This design was run with modified .lib files in place of the original ASAP7 PDK's. Gate delays, capacitances and power were changed (see the excerpt below), so these are not the results of the original ASAP7. The PDK's .lef, .gds and wire RC files are unchanged.

===== src/rtl/graph_pkg.sv =====
// Shared types and constants for the pooled-graph bank scheduler.
// Holds the scanner state encoding and the occupied-flag bit position.
package graph_pkg;

    localparam int unsigned PRECISION = 1;
    localparam int unsigned OCC_BIT   = 4;

    typedef enum logic [2:0] {
        S_IDLE,
        S_RD,
        S_CAP,
        S_CLR,
        S_OUT,
        S_DONE
    } scan_state_e;

endpackage


===== src/rtl/pool_bank_scheduler.sv =====
// Shares one bank port between the maxpool (priority) and a read-clear-drain scanner.
// Optional feature: define POOL_SKIP_EMPTY_EN to skip words whose occupied flag is 0.
module pool_bank_scheduler
    import graph_pkg::*;
#(
    parameter int unsigned GRAPH_SIZE = 16,
    parameter int unsigned DATA_WIDTH = 32*PRECISION+18,
    parameter int unsigned ADDR_WIDTH = $clog2(GRAPH_SIZE*GRAPH_SIZE)
) (
    input  logic                  clk,
    input  logic                  reset,
    input  logic                  mp_ena,
    input  logic                  mp_wea,
    input  logic [ADDR_WIDTH-1:0] mp_addr,
    input  logic [DATA_WIDTH-1:0] mp_write,
    output logic [DATA_WIDTH-1:0] mp_read,
    input  logic                  scan_start,
    output logic                  scan_busy,
    output logic                  scan_done,
    output logic                  out_valid,
    input  logic                  out_ready,
    output logic [ADDR_WIDTH-1:0] out_addr,
    output logic [DATA_WIDTH-1:0] out_data,
    output logic                  bram_ena,
    output logic                  bram_wea,
    output logic [ADDR_WIDTH-1:0] bram_addr,
    output logic [DATA_WIDTH-1:0] bram_wdata,
    input  logic [DATA_WIDTH-1:0] bram_rdata
);

    localparam logic [ADDR_WIDTH-1:0] LAST_ADDR = ADDR_WIDTH'(GRAPH_SIZE*GRAPH_SIZE-1);

    scan_state_e           state_q, state_d;
    logic [ADDR_WIDTH-1:0] cnt_q, cnt_d;
    logic [ADDR_WIDTH-1:0] out_addr_q, out_addr_d;
    logic [DATA_WIDTH-1:0] out_data_q, out_data_d;
    logic                  scan_ena, scan_wea, hazard;

    // A maxpool write to the word in flight invalidates the capture.
    assign hazard = mp_ena && mp_wea && (mp_addr == cnt_q);

    always_comb begin
        state_d    = state_q;
        cnt_d      = cnt_q;
        out_addr_d = out_addr_q;
        out_data_d = out_data_q;
        scan_ena   = 1'b0;
        scan_wea   = 1'b0;
        case (state_q)
            S_IDLE: begin
                if (scan_start) begin
                    state_d = S_RD;
                    cnt_d   = '0;
                end
            end
            S_RD: begin
                if (!mp_ena) begin
                    scan_ena = 1'b1;
                    state_d  = S_CAP;
                end
            end
            S_CAP: begin
                if (hazard) begin
                    state_d = S_RD;
                end else begin
`ifdef POOL_SKIP_EMPTY_EN
                    if (!bram_rdata[OCC_BIT]) begin
                        if (cnt_q == LAST_ADDR) begin
                            state_d = S_DONE;
                        end else begin
                            cnt_d   = cnt_q + 1'b1;
                            state_d = S_RD;
                        end
                    end else begin
                        out_data_d = bram_rdata;
                        out_addr_d = cnt_q;
                        state_d    = S_CLR;
                    end
`else
                    out_data_d = bram_rdata;
                    out_addr_d = cnt_q;
                    state_d    = S_CLR;
`endif
                end
            end
            S_CLR: begin
                if (hazard) begin
                    state_d = S_RD;
                end else if (!mp_ena) begin
                    scan_ena = 1'b1;
                    scan_wea = 1'b1;
                    state_d  = S_OUT;
                end
            end
            S_OUT: begin
                if (out_ready) begin
                    if (cnt_q == LAST_ADDR) begin
                        state_d = S_DONE;
                    end else begin
                        cnt_d   = cnt_q + 1'b1;
                        state_d = S_RD;
                    end
                end
            end
            S_DONE:  state_d = S_IDLE;
            default: state_d = S_IDLE;
        endcase
    end

    always_ff @(posedge clk) begin
        if (!reset) begin
            state_q    <= S_IDLE;
            cnt_q      <= '0;
            out_addr_q <= '0;
            out_data_q <= '0;
        end else begin
            state_q    <= state_d;
            cnt_q      <= cnt_d;
            out_addr_q <= out_addr_d;
            out_data_q <= out_data_d;
        end
    end

    // Scanner access is suppressed while reset is held so an abandoned clear never lands.
    always_comb begin
        if (mp_ena) begin
            bram_ena   = 1'b1;
            bram_wea   = mp_wea;
            bram_addr  = mp_addr;
            bram_wdata = mp_write;
        end else begin
            bram_ena   = scan_ena && reset;
            bram_wea   = scan_wea && reset;
            bram_addr  = cnt_q;
            bram_wdata = '0;
        end
    end

    assign mp_read   = bram_rdata;
    assign out_valid = (state_q == S_OUT);
    assign out_addr  = out_addr_q;
    assign out_data  = out_data_q;
    assign scan_busy = (state_q != S_IDLE);
    assign scan_done = (state_q == S_DONE);

endmodule


===== config.mk =====
export PLATFORM = asap7
export DESIGN_NAME = pool_bank_scheduler
export DESIGN_NICKNAME = d
export VERILOG_FILES = /design/src/rtl/graph_pkg.sv /design/src/rtl/pool_bank_scheduler.sv
export SDC_FILE = /design/constraint.sdc
export NUM_CORES = 1
export LEC_CHECK = 0
export BUFFER_PORTS_ARGS = -buffer_cell BUFx2_ASAP7_75t_R
export CAP_MARGIN = 10
export CORE_UTILIZATION = 46
export CORNER = TC
export DETAILED_ROUTE_END_ITERATION = 7
export GPL_TIMING_DRIVEN = 0
export HOLD_SLACK_MARGIN = 5.0
export PLACE_DENSITY = 0.86
export SYNTH_ARGS = -nofsm -noshare
export SYNTH_HDL_FRONTEND = slang
export SYNTH_SLANG_ARGS = --single-unit
export TC_NLDM_LIB_FILES = /design/modified/asap7sc7p5t_AO_RVT_TT_nldm_211120.lib /design/modified/asap7sc7p5t_INVBUF_RVT_TT_nldm_220122.lib /design/modified/asap7sc7p5t_OA_RVT_TT_nldm_211120.lib /design/modified/asap7sc7p5t_SIMPLE_RVT_TT_nldm_211120.lib /design/modified/asap7sc7p5t_SEQ_RVT_TT_nldm_220123.lib

===== constraint.sdc =====
# times in ps, capacitances in fF
create_clock -name clk -period 350 [get_ports clk]
set_input_delay 70 -clock clk [delete_from_list [all_inputs] [get_ports clk]]
set_output_delay 70 -clock clk [all_outputs]
set_load 5 [all_outputs]

===== asap7_excerpts/config.mk =====
# Some lines of asap7/config.mk
# The design's config.mk overrides what is set with ?=.
export DONT_USE_CELLS          = *x1p*_ASAP7* *xp*_ASAP7*
export DONT_USE_CELLS          += SDF* ICG*
export MIN_ROUTING_LAYER       ?= M2
export MIN_CLK_ROUTING_LAYER   ?= M4
export MAX_ROUTING_LAYER       ?= M7

===== asap7_excerpts/tech.lef =====
# Some lines of asap7/lef/asap7_tech_1x_201209.lef
LAYER M1
  TYPE ROUTING ;
  DIRECTION VERTICAL ;
  PITCH 0.036 ;
  WIDTH 0.018 ;
END M1
LAYER M2
  TYPE ROUTING ;
  DIRECTION HORIZONTAL ;
  WIDTH 0.018 ;
  PITCH 0.045 0.036 ;
END M2
LAYER M3
  TYPE ROUTING ;
  DIRECTION VERTICAL ;
  PITCH 0.036 ;
  WIDTH 0.018 ;
END M3
LAYER M4
  TYPE ROUTING ;
  DIRECTION HORIZONTAL ;
  PITCH 0.048 ;
  WIDTH 0.024 ;
END M4
LAYER M5
  TYPE ROUTING ;
  DIRECTION VERTICAL ;
  PITCH 0.048 ;
  WIDTH 0.024 ;
END M5
LAYER M6
  TYPE ROUTING ;
  DIRECTION HORIZONTAL ;
  PITCH 0.064 ;
  WIDTH 0.032 ;
END M6
LAYER M7
  TYPE ROUTING ;
  DIRECTION VERTICAL ;
  PITCH 0.064 ;
  WIDTH 0.032 ;
  TYPE ROUTING ;
  DIRECTION VERTICAL ;
END M7
# Some lines of asap7/lef/asap7sc7p5t_28_R_1x_220121a.lef
SITE asap7sc7p5t
  CLASS CORE ;
  SIZE 0.054 BY 0.270 ;
END asap7sc7p5t

===== asap7_excerpts/setRC.tcl =====
# Some lines of asap7/setRC.tcl
# kohm/um and fF/um, for estimates until the routed wires are extracted.
set_layer_rc -layer M2 -resistance 4.62311E-02 -capacitance 1.84542E-01
set_layer_rc -layer M3 -resistance 3.63251E-02 -capacitance 1.53955E-01
set_layer_rc -layer M4 -resistance 2.03083E-02 -capacitance 1.89434E-01
set_layer_rc -layer M5 -resistance 1.93005E-02 -capacitance 1.71593E-01
set_layer_rc -layer M6 -resistance 1.18619E-02 -capacitance 1.76146E-01
set_layer_rc -layer M7 -resistance 1.25311E-02 -capacitance 1.47030E-01
set_wire_rc -signal -resistance 3.23151E-02 -capacitance 1.73323E-01
set_wire_rc -clock -resistance 5.13971E-02 -capacitance 1.44549E-01

===== asap7_excerpts/modified/cells.lib =====
/* modified .lib (not the original values) */
/* Excerpt of the modified library that the flow read. Cells: for some kinds of gate, the type with
   the most total area after synthesis (run 1). It also covers part of the worst setup path after
   synthesis (run 1). Some of that path's arcs have their delay table, with only the index points
   near the path's slews and loads. Further tables are examples, with their first few index points
   only. Units and nominal conditions, the same in each file, are given once. Other cells,
   attributes and tables are omitted. */
/* /design/modified/asap7sc7p5t_AO_RVT_TT_nldm_211120.lib (modified) */
library (asap7sc7p5t_AO_RVT_TT_nldm_211120) {
  delay_model : table_lookup;
  capacitive_load_unit (1,ff);
  leakage_power_unit : "1pW";
  time_unit : "1ps";
  voltage_unit : "1V";
  nom_voltage : 0.7;
  lu_table_template (delay_template_7x7_x1) {
    variable_1 : input_net_transition;
    variable_2 : total_output_net_capacitance;
  }
  cell (AO21x1_ASAP7_75t_R) {
    area : 0.08748;
    leakage_power () {
      value : 75.2265;
    }
    pin (Y) {
      direction : output;
      function : "(A1 * A2) + (B)";
      timing () {
        related_pin : "A1";
        timing_sense : positive_unate;
        timing_type : combinational;
        cell_rise (delay_template_7x7_x1) {
          index_1 ("5, 10");
          index_2 ("0.72, 1.44");
          values ( \
            "13.2945, 15.9039", \
            "14.1779, 16.786" \
          );
        }
      }
    }
    pin (A1) {
      direction : input;
      capacitance : 0.43926;
    }
    pin (A2) {
      direction : input;
      capacitance : 0.450316;
    }
    pin (B) {
      direction : input;
      capacitance : 0.450882;
    }
  }
}
/* /design/modified/asap7sc7p5t_INVBUF_RVT_TT_nldm_220122.lib (modified) */
library (asap7sc7p5t_INVBUF_RVT_TT_nldm_211120) {
  lu_table_template (delay_template_7x7_x1) {
    variable_1 : input_net_transition;
    variable_2 : total_output_net_capacitance;
  }
  cell (BUFx2_ASAP7_75t_R) {
    area : 0.0729;
    leakage_power () {
      value : 171.897;
    }
    pin (Y) {
      direction : output;
      function : "A";
      timing () {
        related_pin : "A";
        timing_sense : positive_unate;
        timing_type : combinational;
        cell_rise (delay_template_7x7_x1) {
          index_1 ("5, 10");
          index_2 ("1.44, 2.88, 5.76");
          values ( \
            "16.7963, 20.0848, 26.0107", \
            "18.5594, 21.7788, 27.8133" \
          );
        }
      }
    }
    pin (A) {
      direction : input;
      capacitance : 0.507565;
    }
  }
  cell (INVx1_ASAP7_75t_R) {
    area : 0.04374;
    leakage_power () {
      value : 63.4369;
    }
    pin (Y) {
      direction : output;
      function : "!A";
      timing () {
        related_pin : "A";
        timing_sense : negative_unate;
        timing_type : combinational;
        cell_rise (delay_template_7x7_x1) {
          index_1 ("5, 10, 20");
          index_2 ("0.72, 1.44");
          values ( \
            "8.01229, 11.4158", \
            "10.0913, 13.4744", \
            "13.4481, 17.7116" \
          );
        }
      }
    }
    pin (A) {
      direction : input;
      capacitance : 0.570334;
    }
  }
}
/* /design/modified/asap7sc7p5t_OA_RVT_TT_nldm_211120.lib (modified) */
library (asap7sc7p5t_OA_RVT_TT_nldm_211120) {
  lu_table_template (delay_template_7x7_x1) {
    variable_1 : input_net_transition;
    variable_2 : total_output_net_capacitance;
  }
  power_lut_template (power_template_7x7_x1) {
    variable_1 : input_transition_time;
    variable_2 : total_output_net_capacitance;
  }
  cell (OA211x2_ASAP7_75t_R) {
    area : 0.11664;
    leakage_power () {
      value : 182.213;
    }
    pin (Y) {
      direction : output;
      function : "(A1 * B * C) + (A2 * B * C)";
      internal_power () {
        related_pin : "C";
        when : "(!A1 * A2 * B)";
        rise_power (power_template_7x7_x1) {
          index_1 ("5, 10, 20");
          index_2 ("1.44, 2.88, 5.76");
          values ( \
            "0.308342, 0.31847, 0.331411", \
            "0.305113, 0.315469, 0.329298", \
            "0.302813, 0.312375, 0.325372" \
          );
        }
      }
    }
    pin (A1) {
      direction : input;
      capacitance : 0.47833;
    }
    pin (A2) {
      direction : input;
      capacitance : 0.50657;
    }
    pin (B) {
      direction : input;
      capacitance : 0.385936;
    }
    pin (C) {
      direction : input;
      capacitance : 0.396365;
    }
  }
  cell (OA21x2_ASAP7_75t_R) {
    area : 0.10206;
    pin (Y) {
      direction : output;
      function : "(A1 * B) + (A2 * B)";
      timing () {
        related_pin : "A1";
        timing_sense : positive_unate;
        timing_type : combinational;
        cell_rise (delay_template_7x7_x1) {
          index_1 ("10, 20, 40");
          index_2 ("1.44, 2.88");
          values ( \
            "27.964, 32.5214", \
            "32.0575, 36.5457", \
            "38.9617, 43.5469" \
          );
        }
      }
    }
    pin (A1) {
      direction : input;
      capacitance : 0.54359;
    }
    pin (A2) {
      direction : input;
      capacitance : 0.573193;
    }
    pin (B) {
      direction : input;
      capacitance : 0.561201;
    }
  }
  cell (OA31x2_ASAP7_75t_R) {
    area : 0.2187;
    pin (Y) {
      direction : output;
      function : "(A1 * B1) + (A2 * B1) + (A3 * B1)";
      timing () {
        related_pin : "A2";
        timing_sense : positive_unate;
        timing_type : combinational;
        cell_rise (delay_template_7x7_x1) {
          index_1 ("40, 80");
          index_2 ("1.44, 2.88, 5.76");
          values ( \
            "45.4284, 50.2971, 58.5751", \
            "57.0212, 62.066, 70.4871" \
          );
        }
      }
    }
    pin (A1) {
      direction : input;
      capacitance : 0.864121;
    }
    pin (A2) {
      direction : input;
      capacitance : 0.868591;
    }
    pin (A3) {
      direction : input;
      capacitance : 1.04237;
    }
    pin (B1) {
      direction : input;
      capacitance : 0.491764;
    }
  }
}
/* /design/modified/asap7sc7p5t_SIMPLE_RVT_TT_nldm_211120.lib (modified) */
library (asap7sc7p5t_SIMPLE_RVT_TT_nldm_211120) {
  lu_table_template (delay_template_7x7_x1) {
    variable_1 : input_net_transition;
    variable_2 : total_output_net_capacitance;
  }
  power_lut_template (power_template_7x7_x1) {
    variable_1 : input_transition_time;
    variable_2 : total_output_net_capacitance;
  }
  cell (AND2x2_ASAP7_75t_R) {
    area : 0.08748;
    leakage_power () {
      value : 89.8716;
    }
    pin (Y) {
      direction : output;
      function : "(A * B)";
      timing () {
        related_pin : "A";
        timing_sense : positive_unate;
        timing_type : combinational;
        cell_rise (delay_template_7x7_x1) {
          index_1 ("5, 10, 20");
          index_2 ("1.44, 2.88");
          values ( \
            "19.4254, 23.0074", \
            "20.6363, 24.2075", \
            "22.944, 26.5091" \
          );
        }
      }
    }
    pin (A) {
      direction : input;
      capacitance : 0.376994;
    }
    pin (B) {
      direction : input;
      capacitance : 0.410531;
    }
  }
  cell (NAND2x1_ASAP7_75t_R) {
    area : 0.08748;
    leakage_power () {
      value : 101.271;
    }
    pin (Y) {
      direction : output;
      function : "(!A) + (!B)";
      timing () {
        related_pin : "A";
        timing_sense : negative_unate;
        timing_type : combinational;
        cell_rise (delay_template_7x7_x1) {
          index_1 ("5, 10");
          index_2 ("0.72, 1.44, 2.88");
          values ( \
            "12.245, 15.7427, 22.5649", \
            "14.2691, 17.8817, 24.6811" \
          );
        }
      }
      internal_power () {
        related_pin : "B";
        rise_power (power_template_7x7_x1) {
          index_1 ("5, 10");
          index_2 ("0.72, 1.44, 2.88");
          values ( \
            "0.228796, 0.237897, 0.245269", \
            "0.219795, 0.226926, 0.235174" \
          );
        }
      }
    }
    pin (A) {
      direction : input;
      capacitance : 1.18822;
    }
    pin (B) {
      direction : input;
      capacitance : 1.1884;
    }
  }
  cell (NOR2x1_ASAP7_75t_R) {
    area : 0.08748;
    leakage_power () {
      value : 82.0628;
    }
    pin (Y) {
      direction : output;
      function : "(!A * !B)";
    }
    pin (A) {
      direction : input;
      capacitance : 0.821115;
    }
    pin (B) {
      direction : input;
      capacitance : 0.834088;
    }
  }
  cell (NOR2x2_ASAP7_75t_R) {
    area : 0.1458;
    pin (Y) {
      direction : output;
      function : "(!A * !B)";
      timing () {
        related_pin : "B";
        timing_sense : negative_unate;
        timing_type : combinational;
        cell_rise (delay_template_7x7_x1) {
          index_1 ("20, 40");
          index_2 ("1.44, 2.88, 5.76, 11.52");
          values ( \
            "18.2695, 23.5347, 32.0279, 48.7414", \
            "23.2594, 30.1287, 41.085, 58.2671" \
          );
        }
      }
    }
    pin (A) {
      direction : input;
      capacitance : 1.58325;
    }
    pin (B) {
      direction : input;
      capacitance : 1.68168;
    }
  }
  cell (OR3x1_ASAP7_75t_R) {
    area : 0.08748;
    leakage_power () {
      value : 113.604;
    }
    pin (Y) {
      direction : output;
      function : "(A) + (B) + (C)";
      timing () {
        related_pin : "C";
        timing_sense : positive_unate;
        timing_type : combinational;
        cell_fall (delay_template_7x7_x1) {
          index_1 ("40, 80");
          index_2 ("0.72, 1.44, 2.88, 5.76");
          values ( \
            "34.8504, 38.4776, 44.4442, 54.7112", \
            "40.131, 43.9123, 50.0861, 60.5315" \
          );
        }
      }
    }
    pin (A) {
      direction : input;
      capacitance : 0.656575;
    }
    pin (B) {
      direction : input;
      capacitance : 0.613899;
    }
    pin (C) {
      direction : input;
      capacitance : 0.614216;
    }
  }
  cell (OR5x1_ASAP7_75t_R) {
    area : 0.11664;
    pin (Y) {
      direction : output;
      function : "(A) + (B) + (C) + (D) + (E)";
      timing () {
        related_pin : "E";
        timing_sense : positive_unate;
        timing_type : combinational;
        cell_fall (delay_template_7x7_x1) {
          index_1 ("20, 40, 80");
          index_2 ("2.88, 5.76");
          values ( \
            "60.2208, 72.0801", \
            "63.4548, 75.3126", \
            "68.4875, 80.4544" \
          );
        }
      }
    }
    pin (A) {
      direction : input;
      capacitance : 0.573494;
    }
    pin (B) {
      direction : input;
      capacitance : 0.52133;
    }
    pin (C) {
      direction : input;
      capacitance : 0.519487;
    }
    pin (D) {
      direction : input;
      capacitance : 0.520186;
    }
    pin (E) {
      direction : input;
      capacitance : 0.561598;
    }
  }
  cell (XOR2x2_ASAP7_75t_R) {
    area : 0.16038;
    leakage_power () {
      value : 313.476;
    }
    pin (Y) {
      direction : output;
      function : "(A * !B) + (!A * B)";
      timing () {
        related_pin : "A";
        timing_sense : positive_unate;
        timing_type : combinational;
        when : "!B";
        cell_rise (delay_template_7x7_x1) {
          index_1 ("5, 10, 20");
          index_2 ("1.44, 2.88, 5.76");
          values ( \
            "26.205, 30.6492, 38.2659", \
            "27.5773, 32.0185, 39.635", \
            "30.1218, 34.5423, 42.1323" \
          );
        }
      }
    }
    pin (A) {
      direction : input;
      capacitance : 0.782711;
    }
    pin (B) {
      direction : input;
      capacitance : 0.826226;
    }
  }
}
/* /design/modified/asap7sc7p5t_SEQ_RVT_TT_nldm_220123.lib (modified) */
library (asap7sc7p5t_SEQ_RVT_TT_nldm_220123) {
  lu_table_template (delay_template_7x7) {
    variable_1 : input_net_transition;
    variable_2 : total_output_net_capacitance;
  }
  power_lut_template (passive_power_template_7x1) {
    variable_1 : input_transition_time;
  }
  cell (DFFHQNx1_ASAP7_75t_R) {
    area : 0.2916;
    leakage_power () {
      value : 215.953;
    }
    pin (QN) {
      direction : output;
      function : "IQN";
      timing () {
        related_pin : "CLK";
        timing_sense : non_unate;
        timing_type : rising_edge;
        cell_fall (delay_template_7x7) {
          index_1 ("5, 10");
          index_2 ("1.44, 2.88, 5.76");
          values ( \
            "46.5788, 54.2293, 65.6615", \
            "48.1772, 55.8285, 67.261" \
          );
        }
      }
    }
    pin (CLK) {
      direction : input;
      capacitance : 0.370294;
      internal_power () {
        when : "(!D * !QN)";
        fall_power (passive_power_template_7x1) {
          index_1 ("5, 10");
          values ( \
            "0.981261, 0.975393" \
          );
        }
      }
    }
    pin (D) {
      direction : input;
      capacitance : 0.435881;
    }
    ff (IQN,IQNN) {
      clocked_on : "CLK";
      next_state : "!D";
    }
  }
}

Results with the modified .lib:
* The excerpt's cells in the synthesized netlist (run 1)
** Instances and area
- DFFHQNx1 :: count 69, total area 20.120 um^2
- OA211x2 :: count 62, total area 7.232 um^2
- NAND2x1 :: count 64, total area 5.599 um^2
- AND2x2 :: count 57, total area 4.986 um^2
- BUFx2 :: count 68, total area 4.957 um^2
- INVx1 :: count 74, total area 3.237 um^2
- XOR2x2 :: count 8, total area 1.283 um^2
- OA21x2 :: count 11, total area 1.123 um^2
- NOR2x1 :: count 12, total area 1.050 um^2
- AO21x1 :: count 10, total area 0.875 um^2
- OA31x2 :: count 4, total area 0.875 um^2
- OR3x1 :: count 6, total area 0.525 um^2
- NOR2x2 :: count 1, total area 0.146 um^2
- OR5x1 :: count 1, total area 0.117 um^2
- other types (21) :: count 52, total area 7.159 um^2
- total :: count 499, total area 59.282 um^2

* Slew, load and delay along the worst setup path after synthesis (run 1)
No wires, ideal clock.
** Launch
- Path kind :: register to register
- Clock arrival at the launching flip-flop :: 0.0 ps
** Arcs
- DFFHQNx1 :: timing arc CLK -> QN, edge in and out rise -> fall, slew at the input 0.0 ps, fanout 6, output load 4.50 fF, cell delay 59.0 ps
- OR3x1 :: timing arc C -> Y, edge in and out fall -> fall, slew at the input 41.5 ps, fanout 4, output load 2.19 fF, cell delay 41.8 ps
- OR5x1 :: timing arc E -> Y, edge in and out fall -> fall, slew at the input 22.1 ps, fanout 3, output load 3.08 fF, cell delay 61.4 ps
- NOR2x2 :: timing arc B -> Y, edge in and out fall -> rise, slew at the input 33.0 ps, fanout 7, output load 5.25 fF, cell delay 36.1 ps
- OA31x2 :: timing arc A2 -> Y, edge in and out rise -> rise, slew at the input 47.1 ps, fanout 1, output load 0.54 fF, cell delay 44.4 ps
- OA21x2 :: timing arc A1 -> Y, edge in and out rise -> rise, slew at the input 14.2 ps, fanout 1, output load 0.44 fF, cell delay 26.5 ps
** At the end point
- Arrival time :: 269.3 ps
- Required time :: 331.6 ps
- Slack :: 62.3 ps

Results with the modified .lib:
==> results of run 1 <==
-- critical path, cell delays in order (launching register included) --
cell      delay (ps)
DFFHQNx1          65
INVx1             25
AND2x2            29
AO32x1            24
BUFx2             18
BUFx2             26
-- sequential cells by signal, summed over array words and instances (netlist names) --
signal    count
out_data     50
cnt_q         8
out_addr      8
state_q       3
-- worst max path at each step --
stage | slack (ps) | cells past startpoint | startpoint | end
4_1_cts | 33 | 5 | state_q[0] | bram_wea
3_3_place_gp | 33 | 8 | mp_addr[5] | out_data[0]
2_1_floorplan | 62 | 5 | cnt_q[2] | cnt_q[1]
5_1_grt | 23 | 5 | state_q[0] | bram_wea
6_report | 33 | 5 | state_q[0] | bram_wea
3_5_place_dp | 30 | 8 | mp_addr[5] | out_data[0]
-- synth_stat cells, drive strengths merged, types with 6 or more instances --
cell	count
BUF	85
INV	74
DFFHQN	69
NAND2	64
OA211	62
AND2	59
NOR2	13
OA21	11
AO21	10
AND3	9
XOR2	8
OR3	6
-- layer usage --
layer | global-route usage [%] | wire [um] | vias up
M3 | 19.6 | 691 | 454
M2 | 21.5 | 555 | 2643
M6 | 0 | 0 | 0
M7 | 0 | 0 | -
M5 | 4.27 | 85 | 2
M4 | 7.85 | 279 | 106
M1 | - | - | 2134
-- stage by stage --
step	utilization, %	instance area [sq um]
detailed placement	65.8	82.2
global route	67.0	83.7
CTS	67.0	83.7
finish	67.0	83.7
floorplan	-	59.3
global placement	65.8	82.2
-- report_power, final --
| group | total (mW) | internal, mW | leakage (nW) | switching [mW] |
|---|---|---|---|---|
| Combinational | 0.773 | 0.389 | 72.5 | 0.383 |
| Clock | 0.134 | 0.0650 | 2.14 | 0.0686 |
| Sequential | 0.699 | 0.642 | 14.5 | 0.0564 |
| Total | 1.61 | 1.10 | 89.1 | 0.508 |
-- kinds of logic after synthesis --
kind of cell / count (synthesis) / share of synthesized area, %
simple gates: 165 / 25.3
flops: 69 / 33.9
xor+xnor: 11 / 2.98
buf+inv: 159 / 18.8
compound gates: 95 / 18.9
-- layout make-up --
type | instances | area (sq um) | area share [%]
clock inverters | 4 | 0.262 | 0.313
inverters | 74 | 3.24 | 3.87
repair buffers | 282 | 20.6 | 24.6
plain buffers | 85 | 7.93 | 9.47
multi-input cells | 271 | 28.0 | 33.4
flip-flops and latches | 69 | 20.1 | 24.0
clock buffers | 12 | 1.24 | 1.48
well taps | 82 | 2.39 | 2.86
==> impl_metrics.tcl, run 1 <==
set metrics [dict create \
    finalHoldViolCount 0 \
    syn_area_per_cell_sq_um 0.119 \
    drt-initial-drc-count 69 \
    r2r_slack_ps 43 \
    place_congestion 0.733 \
    ys.flop_type "DFFHQNx1" \
    clkSlewWorstSetupHoldPaths_ps 20 \
    min_period_over_period_pct 90.7 \
    hold_buffers 0 \
    synth.largest_area_cell "DFFHQNx1" \
    dieArea_sq_um 178 \
    finalNonFillerCells 879 \
    cts_root_buf "BUFx4" \
    setup_viol 0 \
    final_cell_mix "352 x BUFx2, 74 x INVx1, 69 x DFFHQNx1" \
    cts_tree "built" \
    route.vias.total 5339 \
    rsz0062_at_grt "false" \
    r2r_end "out_addr[1]" \
    drive_above_1_share_pct 67.3 \
    tightestPinTransition_ps 109 \
    synth_fp_nets 613 \
    area_delta_synth_final_pct 41.2 \
    diodes 0 \
    whs_path_depth 2 \
    worstRegToRegCells 7 \
    power.density_mw_per_mm2 19200 \
    grt_pass1_vias 5199 \
    cts_sinks 69 \
    netlist.area_leader.share_pct 33.9 \
    drt_pass1_iterations 4 \
    die_x_um 13.4 \
    port_buffers 282 \
    pre_cts_ws_ps 30.3 \
    final_common_cell "BUFx2" \
    slew_headroom_pct 66.1 \
    ir_drop_v 0.0137 \
    clock_latency_ps 59 \
    tns_ps 0 \
    power_leakage_nw 89.1 \
    grt_max_degree 12 \
    cts_buffers 9 \
    regToRegStartpoint "cnt_q[5]" \
    cts_resized 0 \
    vias_per_cell 6.07 \
    num_io_pins 285 \
    synthCells 499 \
    cts.path.max_buffers 2 \
    ys_async_sr_fraction_pct 0 \
    fmax_ghz 3.15 \
    initial_core_util_pct 47.4 \
    yosysWarnings 1 \
    fin_ws_ps 32.5 \
    ant_nets 0 \
    hp-start "bram_rdata[36]" \
    drt_wl_total_um 1610 \
    nets 906 \
    holdWs_ps 50.6 \
    cts_setup_buffers 0 \
    arrival_ps 247 \
    fillers 639 \
    syn_area_sq_um 59.3 \
    p_total_mw 1.61 \
    hold_class "primary input to flop" \
    drc_errors 0 \
    dpl.hpwl_um 1360 \
    dp_cells 863 \
    overflow 0 \
    required_ps 280 \
    core_sq_um 125 \
    crit_type "flop to output port" \
    worstHoldEndpoint "out_data[36]" \
    die_h_um 13.4 \
    ys_seq_area_share_pct 33.9 \
    synth-seq-cells 69 \
    startpoint_type "flop" \
    maxCapViolCount 0 \
    outcome "complete, no violations" \
    htreeDepth 3 \
    rows 41 \
    cp-end-kind "output port" \
    grt_usage_pct 10.7 \
    fin_crit_ps 317 \
    cp_max_fo 5 \
    netlist-cell-type-count 35 \
    skew_ps 4.21 \
    wl_per_cell_um 1.83 \
    netlist_top_cells_area "DFFHQNx1 34%, OA211x2 12%, NAND2x1 9.4%" \
    grt_pass1_wl_um 2480 \
    drv_slew 0 \
]
(Power assumes the default switching activity.)
==> run 2: changes to the inputs <==
ABC_AREA = 1   (was default)
BUFFER_PORTS_ARGS = -buffer_cell BUFx4_ASAP7_75t_R   (was -buffer_cell BUFx2_ASAP7_75t_R)
CORE_UTILIZATION = 47   (was 46)
RECOVER_POWER = 50   (was default)
Results with the modified .lib:
==> impl_metrics.tcl, run 2 <==
set metrics [dict create \
    cp_slowest_cell "DFFHQNx1" \
    cts_buffers 9 \
    grt_pass1_wl_um 2750 \
    synthCells 555 \
    critPathMaxStageDelay_ps 72 \
    synth-seq-cells 69 \
    fmax_ghz 3.15 \
    worstPathCellList "XOR2x2 -> NAND2x1 -> AOI211x1 -> NAND2x2 -> AND2x4 -> INVx4 -> BUFx12f -> BUFx12f -> AOI211x1" \
    ys_async_sr_fraction_pct 0 \
    seq_area_sq_um 20.1 \
    p_total_mw 1.56 \
    vias_per_cell 6.10 \
    diodes 0 \
    port_buffers 283 \
    area_delta_synth_final_pct 51.7 \
    cts_root_buf "BUFx4" \
    hold_buffers 0 \
    netlist.area_leader.share_pct 31.5 \
    place_congestion 0.607 \
    cts_setup_buffers 0 \
    required_ps 397 \
    dpl.hpwl_um 1550 \
    syn_area_per_cell_sq_um 0.115 \
    routed-wl-m4_um 289 \
    cp_max_fo 10 \
    finalHoldViolCount 0 \
    grt_pass1_vias 5630 \
    power.density_mw_per_mm2 16100 \
    drv_slew 0 \
    outcome "complete, no violations" \
    tns_ps 0 \
    wl_m2_um 605 \
    cp-end-kind "flop" \
    slew_headroom_pct 78.7 \
    drc_errors 0 \
    ir_drop_v 0.00582 \
    netlist_top_cells_area "DFFHQNx1 31%, AOI211x1 19%, AND3x1 9.7%" \
    cts.path.max_buffers 2 \
    route.vias.total 5722 \
    fin_ws_ps 32.6 \
    core_sq_um 132 \
    rows 42 \
    nets 963 \
    grt_usage_pct 11.6 \
    drt-initial-drc-count 118 \
    ys_seq_area_share_pct 31.5 \
    initial_core_util_pct 48.5 \
    yosysMostFrequentCell "INVx1" \
    die_h_um 13.7 \
    drive_above_1_share_pct 54.8 \
    hold_class "primary input to flop" \
    pre_cts_ws_ps 22.6 \
    crit_type "flop to flop" \
    setup_viol 0 \
    cts_sinks 69 \
    final_cell_mix "292 x BUFx4, 133 x INVx1, 80 x BUFx2" \
    arrival_ps 364 \
    syn_area_sq_um 63.9 \
    min_period_over_period_pct 90.7 \
    clock_latency_ps 59 \
    synth_commonest_cells "133 x INVx1, 79 x BUFx2, 71 x AND3x1" \
    netlist-cell-type-count 27 \
    die_x_um 13.7 \
    drt_wl_total_um 1820 \
    final_common_cell "BUFx4" \
    tightestPinTransition_ps 68.2 \
    htreeDepth 3 \
    grt_max_degree 12 \
    power_leakage_nw 99.5 \
    fin_crit_ps 317 \
    overflow 0 \
    yosysWarnings 1 \
    ant_nets 0 \
    maxCapViolCount 0 \
    multi_input_area_sq_um 30.8 \
    startpoint_type "flop" \
    fillers 652 \
    synth_fp_nets 669 \
    synth.largest_area_cell "DFFHQNx1" \
    wl_m3_um 829 \
    drt_pass1_iterations 4 \
    rsz0062_at_grt "false" \
    ys.flop_type "DFFHQNx1" \
    skew_ps 3.19 \
    clkSlewWorstSetupHoldPaths_ps 19 \
    cts_tree "built" \
    wl_per_cell_um 1.94 \
    largest_reg_flops 50 \
    cts_resized 0 \
    num_io_pins 285 \
    dieArea_sq_um 187 \
]
-- run 2: cell types whose count changed after synthesis, sizes merged, moves of 12 or more --
| cell | before | now |
|---|---|---|
| NAND2 | 64 | 7 |
| INV | 74 | 137 |
| AOI211 | 0 | 70 |
| OA211 | 62 | 0 |
| AND3 | 9 | 71 |
| AOI21 | 0 | 12 |
-- run 2: area by class of cell --
type | count | area share (%)
Buffer | 85 | 7.11
Multi-Input combinational cell | 264 | 31.8
Inverter | 137 | 6.27
Sequential cell | 69 | 20.7
Clock buffer | 13 | 1.56
Timing Repair Buffer | 283 | 29.8
Tap cell | 84 | 2.53
Clock inverter | 3 | 0.210
-- run 2: path summary, 6_finish.rpt --
| kind | to | startpoint | slack [ps] | depth (start not counted) |
|---|---|---|---|---|
| setup / recovery | out_data[21] | cnt_q[2] | 33 | 9 |
| hold / removal | cnt_q[7] | reset | 40 | 2 |
| setup reg to reg | out_data[21] | cnt_q[2] | 33 | 9 |
| hold reg to reg | out_data[45] | out_data[45] | 50 | 1 |
-- run 2: worst max-delay path, delay by kind of cell, from the launching register on --
| kind | cells | cell delay [ps] |
|---|---|---|
| buf+inv | 3 | 49 |
| simple gates | 3 | 94 |
| xor+xnor | 1 | 47 |
| flops | 1 | 72 |
| compound gates | 2 | 35 |
-- run 2: logic make-up (layout without fill, tap and decap cells) --
family / Yosys count / after routing / synth area share (%)
AND/OR/NAND/NOR: 153 / 153 / 21.2
buffers and inverters: 222 / 521 / 20.3
AO/OA/AOI/OAI: 103 / 103 / 24.9
XOR/XNOR: 8 / 8 / 2.05
flip-flops: 69 / 69 / 31.5
-- run 2: routing by layer --
| metal | global-route usage [%] | vias up | share of wire (%) |
|---|---|---|---|
| M7 | 0 | - | 0 |
| M6 | 0 | 0 | 0 |
| M5 | 3.75 | 0 | 5.0 |
| M4 | 6.66 | 116 | 16 |
| M3 | 23.8 | 458 | 46 |
| M2 | 22.6 | 2866 | 33 |
| M1 | - | 2282 | - |
-- run 2: per-stage QoR --
step / hold WS (ps) / area, sq um / instances / utilization, %
2_1_floorplan: 48.0 / 63.9 / 555 / -
3_3_place_gp: 49.8 / 95.3 / 922 / 72.3
3_5_place_dp: 49.1 / 95.3 / 922 / 72.3
4_1_cts: 38.1 / 97.0 / 938 / 73.7
5_1_grt: 36.3 / 97.0 / 938 / 73.7
6_report: 39.7 / 97.0 / 938 / 73.7
-- run 2: power breakdown --
group	internal, mW	total [mW]	leakage (nW)	switching [mW]
sequential	0.625	0.674	14.5	0.0486
combinational	0.373	0.733	82.4	0.360
clock	0.0804	0.151	2.60	0.0706
